===== config.mk =====
export PLATFORM = asap7
export DESIGN_NAME = instruction_encoder_loader
export DESIGN_NICKNAME = d
export VERILOG_FILES = /design/src/rtl/cpu_pkg.sv /design/src/rtl/enc_fifo2.sv /design/src/rtl/instruction_encoder_loader.sv
export SDC_FILE = /design/constraint.sdc
export NUM_CORES = 1
export LEC_CHECK = 0
export BUFFER_PORTS_ARGS = -buffer_cell BUFx4_ASAP7_75t_R
export CORE_MARGIN = 0.5
export CORE_UTILIZATION = 30
export CORNER = TC
export CTS_BUF_LIST = BUFx4_ASAP7_75t_R BUFx8_ASAP7_75t_R
export CTS_CLUSTER_DIAMETER = 50
export DETAILED_ROUTE_END_ITERATION = 7
export PLACE_DENSITY_LB_ADDON = 0.12
export SETUP_SLACK_MARGIN = 20.0
export SLEW_MARGIN = 20
export SYNTH_ARGS = -nofsm -noshare
export SYNTH_HDL_FRONTEND = slang
export SYNTH_HIERARCHICAL = 1
export SYNTH_MINIMUM_KEEP_SIZE = 0
export SYNTH_SLANG_ARGS = --single-unit

===== constraint.sdc =====
# times in ps, capacitances in fF
create_clock -name clk -period 485 [get_ports clk]
set_input_delay 97 -clock clk [delete_from_list [all_inputs] [get_ports clk]]
set_output_delay 97 -clock clk [all_outputs]
set_load 2 [all_outputs]

===== src/rtl/cpu_pkg.sv =====
// Shared CPU definitions used by the instruction encoder/loader and the immediate generator.
// Provides field widths, the R-type opcode set, the I-type classifier and the loader FSM states.
package cpu_pkg;

  localparam int unsigned OPC_W   = 4;
  localparam int unsigned IMM_W   = 8;
  localparam int unsigned INSTR_W = 16;

  // Register-register opcodes; every other opcode carries an 8-bit immediate.
  localparam logic [OPC_W-1:0] OPC_R_A = 4'hA;
  localparam logic [OPC_W-1:0] OPC_R_B = 4'hB;
  localparam logic [OPC_W-1:0] OPC_R_D = 4'hD;
  localparam logic [OPC_W-1:0] OPC_R_F = 4'hF;

  function automatic logic is_itype(input logic [OPC_W-1:0] opcode);
    return !(opcode inside {OPC_R_A, OPC_R_B, OPC_R_D, OPC_R_F});
  endfunction

  typedef enum logic [1:0] {
    StIdle,
    StLoad,
    StDrain,
    StDone
  } load_state_e;

endpackage


===== src/rtl/enc_fifo2.sv =====
// Two-entry FIFO for encoded {address, data} words.
// Ports: clk, reset (async, active-high), push/push_data, pop, head (oldest entry), full, empty.
// Pop on empty is ignored; push on full is accepted only alongside a pop.
module enc_fifo2 #(
  parameter int unsigned W = 24
) (
  input  logic         clk,
  input  logic         reset,
  input  logic         push,
  input  logic [W-1:0] push_data,
  input  logic         pop,
  output logic [W-1:0] head,
  output logic         full,
  output logic         empty
);

  logic [W-1:0] mem_q [2];
  logic         wr_q;
  logic         rd_q;
  logic [1:0]   cnt_q;
  logic         do_push;
  logic         do_pop;

  always_comb begin
    empty   = (cnt_q == 2'd0);
    full    = (cnt_q == 2'd2);
    do_pop  = pop & !empty;
    do_push = push & (!full | do_pop);
    head    = mem_q[rd_q];
  end

  always_ff @(posedge clk or posedge reset) begin
    if (reset) begin
      mem_q[0] <= '0;
      mem_q[1] <= '0;
      wr_q     <= 1'b0;
      rd_q     <= 1'b0;
      cnt_q    <= 2'd0;
    end else begin
      if (do_push) begin
        mem_q[wr_q] <= push_data;
        wr_q        <= ~wr_q;
      end
      if (do_pop) begin
        rd_q <= ~rd_q;
      end
      cnt_q <= cnt_q + {1'b0, do_push} - {1'b0, do_pop};
    end
  end

endmodule


===== src/rtl/instruction_encoder_loader.sv =====
// Encodes decoded instruction fields into 16-bit words and writes them to consecutive
// instruction-memory addresses through a 2-entry FIFO.
// Ports: clk, reset (async, active-high); start/base_addr begin a program load;
// in_valid/in_ready/in_last + opcode/rd/rs/rt/imm form the field stream;
// mem_we/mem_ready/mem_addr/mem_wdata form the memory write port;
// busy, done, err_imm, err_overflow and instr_count report status.
module instruction_encoder_loader
  import cpu_pkg::*;
#(
  parameter int unsigned ADDR_W = 8
) (
  input  logic              clk,
  input  logic              reset,
  input  logic              start,
  input  logic [ADDR_W-1:0] base_addr,
  input  logic              in_valid,
  output logic              in_ready,
  input  logic              in_last,
  input  logic [3:0]        opcode,
  input  logic [3:0]        rd,
  input  logic [3:0]        rs,
  input  logic [3:0]        rt,
  input  logic [15:0]       imm,
  output logic              mem_we,
  input  logic              mem_ready,
  output logic [ADDR_W-1:0] mem_addr,
  output logic [15:0]       mem_wdata,
  output logic              busy,
  output logic              done,
  output logic              err_imm,
  output logic              err_overflow,
  output logic [ADDR_W:0]   instr_count
);

  localparam int unsigned FifoW = ADDR_W + INSTR_W;
  localparam logic [ADDR_W-1:0] LastAddr = '1;

  load_state_e       state_q, state_d;
  logic [ADDR_W-1:0] acc_ptr_q;
  logic              acc_end_q;
  logic              err_imm_q;
  logic              err_overflow_q;
  logic [ADDR_W:0]   instr_count_q;

  logic               itype;
  logic               imm_bad;
  logic [INSTR_W-1:0] enc_word;
  logic               accept;
  logic               pop;
  logic               overflow;
  logic               start_load;
  logic               fifo_full;
  logic               fifo_empty;
  logic [FifoW-1:0]   fifo_head;

  // Encoder: immediate is truncated to 8 bits even when it does not fit.
  always_comb begin
    itype    = is_itype(opcode);
    imm_bad  = itype & (imm[15:8] != {8{imm[7]}});
    enc_word = itype ? {opcode, rd, imm[7:0]} : {opcode, rd, rs, rt};
  end

  always_comb begin
    in_ready   = (state_q == StLoad) & !fifo_full & !acc_end_q;
    accept     = in_valid & in_ready;
    overflow   = (state_q == StLoad) & in_valid & acc_end_q;
    start_load = (state_q == StIdle) & start;
    mem_we     = !fifo_empty;
    pop        = mem_we & mem_ready;
    mem_addr   = fifo_head[FifoW-1 -: ADDR_W];
    mem_wdata  = fifo_head[INSTR_W-1:0];
  end

  enc_fifo2 #(
    .W(FifoW)
  ) u_fifo (
    .clk      (clk),
    .reset    (reset),
    .push     (accept),
    .push_data({acc_ptr_q, enc_word}),
    .pop      (pop),
    .head     (fifo_head),
    .full     (fifo_full),
    .empty    (fifo_empty)
  );

  always_comb begin
    state_d = state_q;
    unique case (state_q)
      StIdle:  if (start) state_d = StLoad;
      StLoad:  if ((accept && in_last) || overflow) state_d = StDrain;
      StDrain: if (fifo_empty) state_d = StDone;
      StDone:  state_d = StIdle;
      default: state_d = StIdle;
    endcase
  end

  always_ff @(posedge clk or posedge reset) begin
    if (reset) begin
      state_q <= StIdle;
    end else begin
      state_q <= state_d;
    end
  end

  always_ff @(posedge clk or posedge reset) begin
    if (reset) begin
      acc_ptr_q      <= '0;
      acc_end_q      <= 1'b0;
      err_imm_q      <= 1'b0;
      err_overflow_q <= 1'b0;
      instr_count_q  <= '0;
    end else if (start_load) begin
      acc_ptr_q      <= base_addr;
      acc_end_q      <= 1'b0;
      err_imm_q      <= 1'b0;
      err_overflow_q <= 1'b0;
      instr_count_q  <= '0;
    end else begin
      if (accept) begin
        // The last address is usable once; after that the pointer stops rather than wrapping.
        if (acc_ptr_q == LastAddr) begin
          acc_end_q <= 1'b1;
        end else begin
          acc_ptr_q <= acc_ptr_q + 1'b1;
        end
        if (imm_bad) err_imm_q <= 1'b1;
      end
      if (overflow) err_overflow_q <= 1'b1;
      if (pop) instr_count_q <= instr_count_q + 1'b1;
    end
  end

  always_comb begin
    busy         = (state_q != StIdle);
    done         = (state_q == StDone);
    err_imm      = err_imm_q;
    err_overflow = err_overflow_q;
    instr_count  = instr_count_q;
  end

endmodule

==> reports/metrics.csv, run 1 <==
stage;metric;value;unit
synthesis;postSynthRegisterBits;74;
critical_path;critical_path_peak_fanout;29;
global_route;global_route.usage.total;7.74;%
timing;max_slew_margin;32.9;%
clock_tree;cts.sinks;74;
die;top_level_ports;85;
routing;wire_per_inst;2.12;µm
timing;skew;3.85;ps
synthesis;synthFlopType;DFFASRHQNx1;
clock_tree;cts_htree_levels;3;
critical_path;crit_required;532;ps
power;vdd_ir_drop_max;0.00309;V
die;placementRows;56;
routing;drt-initial-drc-count;116;
global_route;grt_start_max_net_pins;53;
clock_tree;max-clock-path-buffers;2;
hold_path;type_of_the_worst_min_delay_path;input pin to asynchronous set/reset pin;
global_route;first_global_vias;5170;
routing;ant_nets;0;
global_route;first_pass_grt_wire_length;2.64;mm
clock_tree;clk-insertion-delay-late;64;ps
synthesis;post_synth.cell_area_avg;0.132;µm²
die;floorplan.die.width;16.4;µm
layout;seqCellArea;28.1;µm²
critical_path;path_depth;7;
routing;via_count;5384;
layout;area.growth.synth_to_final;18.8;%
placement;placement.cell_area;82.3;µm²
clock_tree;cts_root_buffer;BUFx4;
critical_path;timing.critical_path.arrival;453;ps
critical_path;worst-path-buf-inv;3;
timing;max_clock_freq;2.46;GHz
critical_path;critical-path-slowest-cell;AND3x1;
routing;route.detailed.drc;0;
routing;drt_wl_total;1.67;mm
synthesis;yosysWarningCount;33;
layout;multi_input_logic_area;34.3;µm²
clock_tree;number_of_gates_resized_after_cts;0;
die;placeableCoreArea;231;µm²
synthesis;syn_area;70.9;µm²
clock_tree;clock_tree_from_tritoncts;built;
critical_path;cpLargestDelayFamily;simple AND/OR/NAND/NOR gates;
placement;dpl.hpwl;1.07;mm
timing;final-hold-violation-count;0;
status;outcome;complete, no violations;
clock_tree;clock_edge_transition_at_the_registers_on_the_reported_setup_and_hold_paths;25;ps
timing;drv_slew;0;
die;initial_core_util;30.7;%
run;drv_cap;0;
timing;finalCriticalPeriod;406;ps
layout;drive_gt1_share;31.3;%
layout;antennaDiodeCount;0;
timing;slew_worst_pin;215;ps
critical_path;end_kind;register;
timing;rsz_0062_raised_after_global_routing;false;
die;die_h;16.4;µm
critical_path;cp-start-kind;register;
synthesis;synthesized_netlist_cell_count;536;
synthesis;post_synth_num_cell_types;37;
synthesis;synth-seq-area-share;39.6;%
clock_tree;cts.repair_timing.setup_buffer_count;0;
die;dieArea;268;µm²
clock_tree;cts_hold_buf;0;
layout;design.final.nets;714;
timing;final-setup-viol-count;0;
critical_path;critical_path.cell_chain;BUFx3 -> AND2x2 -> INVx1 -> AND2x2 -> INVx1 -> AND3x1 -> OA211x2;
synthesis;asyncSetResetFlopFracSynth;100;%
global_route;grt_overflow_total;0;
routing;via_per_inst;6.87;
layout;filler_cell_count;1177;
critical_path;critical_path_class;register to register;
placement;place_congestion;0.536;
critical_path;timing.critical_path.slowest_cell_delay;101;ps
layout;stdcell_area;84.2;µm²
placement;port-buffer-count;84;
routing;first_drt_pass_iteration_count;4;
clock_tree;tritoncts.num_buffers;9;
power;power_per_cell_area;13800;mW/mm²
power;leakage;59.0;nW
timing;fin_crit_sh;83.7;%
critical_path;rr_worst_depth;7;
timing;setup-tns-final;0;ps
==> worst reg2reg max path: cells and delay by family, from the launching register on <==
family                 cells  stage delay, ps
AO/OA/AOI/OAI              1              63
AND/OR/NAND/NOR            3             168
flip-flops                 1              63
buffers and inverters      3              95
==> where the power goes <==
part	leakage, nW	internal [W]	total, W	switching, W
logic	44.2	0.000327	0.000676	0.000349
clock network	1.60	0.0000412	0.000111	0.0000694
registers	13.2	0.000296	0.000377	0.0000810
total	59.0	0.000664	0.00116	0.000499
==> synthesized netlist by cell type, types with 3 or more instances <==
cell          n  area share, %
AND2x2       11            1.4
OA211x2      32            5.3
OR4x1        28            4.0
BUFx2        24            2.5
OAI21x1      27            4.4
AO21x1       18            2.2
OR4x2         7            1.2
INVx2         3           0.25
AND4x1        4           0.58
XNOR2x2       5            1.1
AND3x1       42            5.2
AOI22x1      26            5.3
NOR2x1        6           0.74
OR3x1        36            4.4
BUFx3        12            1.5
BUFx6f        7            1.4
OA21x2       28            4.0
OR2x2         4           0.49
INVx1        82            5.1
OA22x2        3           0.62
DFFASRHQNx1  74             40
NAND2x1      37            4.6
==> flip-flops by register name, summed over array words and instances (netlist names) <==
register      flops
u_fifo/mem_q     48
instr_count       9
acc_ptr_q         8
state_q           2
u_fifo/cnt_q      2
acc_end_q         1
err_imm           1
err_overflow      1
u_fifo/rd_q       1
u_fifo/wr_q       1
==> metal layers <==
| layer | global-route usage (%) | share of wire [%] | up-vias | wire (µm) |
|---|---|---|---|---|
| M1 | - | - | 2039 | - |
| M3 | 15.9 | 50 | 254 | 837 |
| M6 | 0 | 0 | 0 | 0 |
| M5 | 2.25 | 3.1 | 0 | 52 |
| M4 | 1.61 | 5.2 | 68 | 86 |
| M7 | 0 | 0 | - | 0 |
| M2 | 18.0 | 41 | 3023 | 688 |
==> area by class of cell <==
class / instances / area share (%)
Multi-Input combinational cell: 327 / 40.7
Sequential cell: 74 / 33.3
Timing Repair Buffer: 96 / 11.9
Inverter: 86 / 4.62
Tap cell: 112 / 3.88
Tie cell: 74 / 3.84
Clock buffer: 10 / 1.21
Clock inverter: 5 / 0.450
==> cell families (layout without fill, tap and decap cells) <==
kind of cell,after synthesis,in the layout,share of synthesized area [%]
AND/OR/NAND/NOR,179,179,23.3
AO/OA/AOI/OAI,142,142,23.8
buffers and inverters,133,197,11.9
flip-flops,74,74,39.6
XOR/XNOR,6,6,1.36
other,2,74,0.123
==> placed cells by master, fill, tap and decap left out, drive strengths merged, types with 2 or more instances in the layout <==
master,count
BUF,106
INV,91
DFFASRHQN,74
TIEHI,74
AND3,42
NAND2,37
OR3,36
OR4,35
OA211,32
OA21,28
OAI21,27
AOI22,26
AO21,18
AND2,11
NOR2,6
XNOR2,5
OR2,5
AND4,4
OA22,3
OR5,2
AOI21,2
==> through the flow <==
stage / instances / hold slack (ps) / power [W] / utilization [%] / setup slack [ps]
2_1_floorplan: 608 / 55.9 / 0.000937 / - / 154
3_3_place_gp: 767 / 57.6 / 0.00106 / 35.6 / 84.9
3_5_place_dp: 767 / 58.0 / 0.00106 / 35.6 / 80.9
4_1_cts: 782 / 54.0 / 0.00117 / 36.2 / 81.2
5_1_grt: 784 / 48.5 / 0.00122 / 36.4 / 61.8
6_report: 784 / 50.7 / 0.00116 / 36.4 / 79.2
==> final timing paths <==
path,start,to,slack [ps]
worst max-delay path,u_fifo/cnt_q[1],u_fifo/mem_q[23],79
worst min-delay path,reset,u_fifo/mem_q[39],51
worst max register to register,u_fifo/cnt_q[1],u_fifo/mem_q[23],79
worst min register to register,u_fifo/mem_q[35],u_fifo/mem_q[35],57
max in group asynchronous,reset,u_fifo/mem_q[8],333
min in group clk,base_addr[7],acc_ptr_q[7],56
Note: power is estimated with default switching activity, not from simulation.
==> inputs of run 2 (changes only) <==
==> constraint.sdc (replaced) <==
# times in ps, capacitances in fF
create_clock -name clk -period 393 [get_ports clk]
set_input_delay 78.6 -clock clk [delete_from_list [all_inputs] [get_ports clk]]
set_output_delay 78.6 -clock clk [all_outputs]
set_load 2 [all_outputs]
==> reports/metrics.csv, run 2 (same netlist as run 1, synthesis figures left out) <==
stage;metric;value;unit;change
status;outcome;complete, no violations;;unchanged
critical_path;timing.critical_path.arrival;279;ps;was 453 ps
die;placementRows;56;;unchanged
clock_tree;cts_root_buffer;BUFx4;;unchanged
die;dieArea;268;µm²;unchanged
clock_tree;clock_edge_transition_at_the_registers_on_the_reported_setup_and_hold_paths;24;ps;was 25 ps
die;initial_core_util;30.7;%;unchanged
layout;area.growth.synth_to_final;21.3;%;was 18.8%
critical_path;end_kind;output pin;;was register
clock_tree;tritoncts.num_buffers;9;;unchanged
critical_path;critical_path_class;register to output pin;;was register to register
die;die_h;16.4;µm;unchanged
power;leakage;61.9;nW;was 59.0 nW
timing;setup-tns-final;0;ps;unchanged
layout;largest_register_ff_count;48;;unchanged
layout;drive_gt1_share;32.8;%;was 31.3%
routing;wl_m2;691;µm;was 688 µm
die;placeableCoreArea;231;µm²;unchanged
placement;place_congestion;0.532;;was 0.536
critical_path;cp-start-kind;register;;unchanged
hold_path;type_of_the_worst_min_delay_path;input pin to asynchronous set/reset pin;;unchanged
routing;via_per_inst;6.94;;was 6.87
critical_path;reg2reg_capture_point;u_fifo/mem_q[2];;was u_fifo/mem_q[23]
routing;ant_nets;0;;unchanged
routing;top_signal_layer_used;M5;;unchanged
layout;commonest_non_fill_non_tap_cell_in_the_layout;BUFx4;;unchanged
power;comb_power_share;59.1;%;was 58.1%
layout;stdcell_area;86.0;µm²;was 84.2 µm²
layout;design.final.nets;728;;was 714
power;vdd_ir_drop_max;0.00493;V;was 0.00309 V
routing;route.detailed.drc;0;;unchanged
timing;skew;3.35;ps;was 3.85 ps
timing;max_slew_margin;40.0;%;was 32.9%
routing;drt_wl_total;1.66;mm;was 1.67 mm
power;netSwitchingPower;0.000622;W;was 0.000499 W
placement;port-buffer-count;84;;unchanged
timing;drv_slew;0;;unchanged
run;drv_cap;0;;unchanged
placement;dpl.hpwl;1.10;mm;was 1.07 mm
timing;final-hold-violation-count;0;;unchanged
global_route;grt_start_max_net_pins;53;;unchanged
timing;slew_worst_pin;192;ps;was 215 ps
layout;max_flop_register;u_fifo/mem_q;;unchanged
clock_tree;clock_tree_from_tritoncts;built;;unchanged
clock_tree;cts_htree_levels;3;;unchanged
timing;final-setup-viol-count;0;;unchanged
clock_tree;max-clock-path-buffers;2;;unchanged
critical_path;r2r_setup_slack;47;ps;was 79 ps
critical_path;critical_path_peak_fanout;11;;was 29
layout;post_layout_utilization_of_the_core;37.2;%;was 36.4%
power;power_frac_seq;31.1;%;was 32.4%
routing;wl_m4;93;µm;was 86 µm
global_route;grt_overflow_total;0;;unchanged
critical_path;crit_required;314;ps;was 532 ps
timing;max_clock_freq;2.80;GHz;
clock_tree;cts_hold_buf;0;;unchanged
layout;filler_cell_count;1171;;was 1177
die;top_level_ports;85;;unchanged
global_route;first_pass_grt_wire_length;2.55;mm;was 2.64 mm
die;floorplan.die.width;16.4;µm;unchanged
routing;routed-wl-m3;831;µm;was 837 µm
clock_tree;cts.sinks;74;;unchanged
clock_tree;clk-insertion-delay-late;64;ps;about the same
global_route;first_global_vias;5058;;was 5170
timing;finalCriticalPeriod;358;ps;
power;p_sw_share;42.0;%;was 42.9%
power;clockPowerShare;9.8;%;was 9.5%
layout;antennaDiodeCount;0;;unchanged
critical_path;reg2reg_launch_point;u_fifo/cnt_q[1];;unchanged
layout;layout.cells.most_common_list;94 x BUFx4, 81 x INVx1, 74 x DFFASRHQNx1, 74 x TIEHIx1, 42 x AND3x1;;unchanged
global_route;global_route.usage.total;7.45;%;was 7.74%
routing;wire_per_inst;2.08;µm;was 2.12 µm
timing;rsz_0062_raised_after_global_routing;false;;unchanged
routing;first_drt_pass_iteration_count;2;;was 4
power;power_per_cell_area;17200;mW/mm²;was 13800 mW/mm²
critical_path;rr_worst_depth;8;;was 7
power;design_internal_power;0.000859;W;was 0.000664 W
routing;via_count;5549;;was 5384
timing;fin_crit_sh;91.0;%;
routing;drt-initial-drc-count;88;;was 116
placement;placement.cell_area;83.3;µm²;was 82.3 µm²
-- run 2: cell types whose count changed in the layout (fill, tap and decap cells not counted), moves of 2 or more --
| cell | before | now |
|---|---|---|
| BUFx3 | 9 | 16 |
| BUFx6f | 1 | 5 |
| BUFx12f | 0 | 2 |
| BUFx8 | 0 | 2 |
| INVx3 | 1 | 3 |
-- run 2: worst max path at each step --
| stage | slack (ps) | from | endpoint |
|---|---|---|---|
| floorplan | 62 | u_fifo/cnt_q[1] | u_fifo/mem_q[24] |
| global placement | 58 | u_fifo/cnt_q[1] | u_fifo/mem_q[5] |
| detailed placement | 52 | u_fifo/cnt_q[1] | u_fifo/mem_q[2] |
| CTS | 25 | u_fifo/rd_q | mem_wdata[3] |
| global route | 24 | u_fifo/rd_q | mem_addr[2] |
| finish | 35 | u_fifo/rd_q | mem_wdata[3] |
-- run 2: layout make-up --
cell class | count | area [µm²] | share of cell area, %
flip-flops and latches | 74 | 28.1 | 32.6
multi-input cells | 327 | 34.3 | 39.9
well taps | 112 | 3.27 | 3.80
inverters | 86 | 3.89 | 4.53
tie cells | 74 | 3.24 | 3.76
repair buffers | 110 | 11.6 | 13.5
clock inverters | 5 | 0.335 | 0.390
clock buffers | 11 | 1.27 | 1.47
-- run 2: per-layer routing --
| metal | GRT usage [%] | vias up |
|---|---|---|
| M7 | 0 | - |
| M6 | 0 | 0 |
| M5 | 1.67 | 0 |
| M4 | 2.07 | 63 |
| M3 | 15.1 | 259 |
| M2 | 17.4 | 3159 |
| M1 | - | 2068 |
-- run 2: per-stage QoR --
step	cells	total power [W]	setup slack, ps	hold WS (ps)
floorplan	608	0.00116	61.6	55.9
global placement	776	0.00132	58.5	57.3
detailed placement	776	0.00133	52.1	57.9
CTS	792	0.00147	25.2	34.3
global route	799	0.00154	24.1	27.7
finish	799	0.00148	35.3	30.7
-- run 2: power groups by stage --
stage	Clock [W]	Sequential, W	Combinational (W)
4_1_cts	0.000148	0.000462	0.000857
5_1_grt	0.000156	0.000469	0.000919
2_1_floorplan	0	0.000451	0.000705
3_5_place_dp	0	0.000470	0.000856
3_3_place_gp	0	0.000467	0.000850
6_report	0.000146	0.000461	0.000875
-- run 2: what timing repair did --
action,in CTS,in global routing
setup buffers,0,3
endpoints found under the setup margin,0,21
resized for setup,0,3
-- run 2: worst max-delay path, cell delays in order (launching register included) --
cell         delay (ps)
DFFASRHQNx1          83
BUFx3                33
BUFx10               26
NAND2x1              18
OA21x2               23
BUFx4                24
==> inputs of run 3 (changes only) <==
==> constraint.sdc (replaced) <==
# times in ps, capacitances in fF
create_clock -name clk -period 393 [get_ports clk]
set_input_delay 58.95 -clock clk [delete_from_list [all_inputs] [get_ports clk]]
set_output_delay 58.95 -clock clk [all_outputs]
set_load 2 [all_outputs]
==> reports/metrics.csv, run 3 (same netlist as run 1, synthesis figures left out) <==
stage;metric;value;unit;change
clock_tree;cts_htree_levels;3;;unchanged
global_route;grt_overflow_total;0;;unchanged
critical_path;crit_path_frequent_cell;INVx2;;
power;p_sw_share;42.0;%;about the same
layout;drive_gt1_share;32.3;%;was 32.8%
critical_path;critical_path.cell_chain;INVx1 -> AND2x2 -> OR5x1 -> INVx2 -> INVx2 -> BUFx6f -> OR3x1 -> OA211x2;;was BUFx3 -> BUFx10 -> NAND2x1 -> OA21x2 -> BUFx4
layout;antennaDiodeCount;0;;unchanged
die;floorplan.die.width;16.4;µm;unchanged
status;outcome;complete, no violations;;unchanged
critical_path;critical-path-slowest-cell;DFFASRHQNx1;;unchanged
routing;drt_wl_total;1.60;mm;was 1.66 mm
critical_path;cp-start-kind;register;;unchanged
timing;drv_slew;0;;unchanged
power;design_internal_power;0.000840;W;was 0.000859 W
power;power_per_cell_area;17000;mW/mm²;was 17200 mW/mm²
layout;layout.cells.most_common_list;95 x BUFx4, 81 x INVx1, 74 x DFFASRHQNx1, 74 x TIEHIx1, 42 x AND3x1;;was 94 x BUFx4, 81 x INVx1, 74 x DFFASRHQNx1, 74 x TIEHIx1, 42 x AND3x1
clock_tree;cts_root_buffer;BUFx4;;unchanged
power;leakage;61.1;nW;was 61.9 nW
placement;place_ws;54.8;ps;was 52.1 ps
die;dieArea;268;µm²;unchanged
timing;max_clock_freq;2.89;GHz;was 2.80 GHz
timing;rsz_0062_raised_after_global_routing;false;;unchanged
global_route;first_pass_grt_wire_length;2.55;mm;about the same
die;initial_core_util;30.7;%;unchanged
routing;via_per_inst;6.77;;was 6.94
power;netSwitchingPower;0.000610;W;was 0.000622 W
hold_path;type_of_the_worst_min_delay_path;input pin to asynchronous set/reset pin;;unchanged
die;die_h;16.4;µm;unchanged
timing;setup-tns-final;0;ps;unchanged
timing;finalCriticalPeriod;346;ps;was 358 ps
timing;max_slew_margin;38.8;%;was 40.0%
layout;commonest_non_fill_non_tap_cell_in_the_layout;BUFx4;;unchanged
clock_tree;clock_edge_transition_at_the_registers_on_the_reported_setup_and_hold_paths;24;ps;about the same
power;comb_power_share;58.8;%;was 59.1%
layout;design.final.nets;723;;was 728
timing;finalWorstSetupSlack;46.6;ps;was 35.3 ps
layout;area.growth.synth_to_final;20.4;%;was 21.3%
routing;drt-initial-drc-count;142;;was 88
routing;via_count;5377;;was 5549
power;power_frac_seq;31.6;%;was 31.1%
placement;port-buffer-count;84;;unchanged
timing;final-hold-violation-count;0;;unchanged
clock_tree;clk-insertion-delay-late;65;ps;was 64 ps
run;drv_cap;0;;unchanged
routing;route.detailed.drc;0;;unchanged
critical_path;timing.critical_path.arrival;405;ps;was 279 ps
timing;skew;4.82;ps;was 3.35 ps
critical_path;end_kind;register;;was output pin
critical_path;critical_path_peak_fanout;19;;was 11
placement;dp.cells;776;;unchanged
layout;post_layout_utilization_of_the_core;36.9;%;was 37.2%
clock_tree;clock_tree_from_tritoncts;built;;unchanged
placement;dpl.hpwl;1.09;mm;was 1.10 mm
routing;wire_per_inst;2.02;µm;was 2.08 µm
die;top_level_ports;85;;unchanged
layout;largest_register_ff_count;48;;unchanged
layout;filler_cell_count;1180;;was 1171
clock_tree;max-clock-path-buffers;2;;unchanged
global_route;global_route.usage.total;7.43;%;was 7.45%
clock_tree;cts.sinks;74;;unchanged
critical_path;critical_path_class;register to register;;was register to output pin
timing;final-setup-viol-count;0;;unchanged
critical_path;timing.critical_path.slowest_cell_delay;69;ps;was 83 ps
layout;max_flop_register;u_fifo/mem_q;;unchanged
die;placementRows;56;;unchanged
layout;final_cells;794;;was 799
global_route;grt_start_max_net_pins;53;;unchanged
power;clockPowerShare;9.6;%;was 9.8%
clock_tree;tritoncts.num_buffers;9;;unchanged
power;vdd_ir_drop_max;0.00361;V;was 0.00493 V
routing;first_drt_pass_iteration_count;3;;was 2
timing;slew_worst_pin;196;ps;was 192 ps
critical_path;crit_required;452;ps;was 314 ps
timing;fin_crit_sh;88.1;%;was 91.0%
die;placeableCoreArea;231;µm²;unchanged
global_route;first_global_vias;5071;;was 5058
clock_tree;cts_hold_buf;0;;unchanged
routing;ant_nets;0;;unchanged
placement;place_congestion;0.528;;was 0.532
-- run 3: cell count changes in the layout (fill, tap and decap cells not counted) --
| cell | previous run | this run |
|---|---|---|
| BUFx3 | 16 | 14 |
| BUFx12 | 0 | 1 |
| BUFx16f | 0 | 1 |
| BUFx10 | 1 | 0 |
| BUFx4f | 1 | 0 |
| BUFx12f | 2 | 0 |
| INVx3 | 3 | 2 |
| BUFx8 | 2 | 1 |
| INVx4 | 0 | 1 |
| BUFx4 | 94 | 95 |
| BUFx6f | 5 | 4 |
-- run 3: repair_timing --
item / 4_1_cts / 5_1_grt
setup endpoints to repair: 0 / 2
resized for setup: 0 / 1
setup buffers: 0 / 0
-- run 3: power groups by stage --
stage | clock [W] | combinational (W) | sequential [W]
4_1_cts | 0.000144 | 0.000858 | 0.000458
2_1_floorplan | 0 | 0.000705 | 0.000451
5_1_grt | 0.000150 | 0.000900 | 0.000464
3_3_place_gp | 0 | 0.000852 | 0.000463
6_report | 0.000140 | 0.000853 | 0.000458
3_5_place_dp | 0 | 0.000857 | 0.000466
-- run 3: per-stage QoR --
stage	total power (W)	hold slack, ps	area (µm²)
global route	0.00151	10.5	85.3
floorplan	0.00116	55.9	74.1
detailed placement	0.00132	58.0	83.2
CTS	0.00146	16.6	84.8
finish	0.00145	12.6	85.3
global placement	0.00131	57.3	83.2
-- run 3: critical path: cells and delay by family, from the launching register on --
family	cells	cell delay (ps)
AND/OR/NAND/NOR	3	118
buffers and inverters	4	114
flip-flops	1	69
AO/OA/AOI/OAI	1	32
-- run 3: path summary, 6_finish.rpt --
kind	slack, ps	startpoint	to	depth (start not counted)
worst max-delay path	47	u_fifo/cnt_q[1]	u_fifo/mem_q[9]	8
worst min register to register	57	u_fifo/mem_q[35]	u_fifo/mem_q[35]	1
worst max register to register	47	u_fifo/cnt_q[1]	u_fifo/mem_q[9]	8
min in group clk	19	base_addr[7]	acc_ptr_q[7]	3
worst min-delay path	13	reset	u_fifo/mem_q[41]	2
max in group asynchronous	308	reset	acc_ptr_q[7]	2
-- run 3: layout make-up --
class,count,area [µm²],area share (%)
clock inverter,5,0.350,0.410
inverter,86,3.89,4.56
multi-input combinational,327,34.3,40.2
tap,112,3.27,3.83
tie,74,3.24,3.79
clock buffer,11,1.20,1.40
sequential,74,28.1,32.9
timing repair buffer,105,11.0,12.9
-- run 3: layer usage --
metal	track usage (%)	wire, µm
M5	1.51	41
M6	0	0
M2	17.6	671
M7	0	0
M4	2.13	86
M3	15.0	802
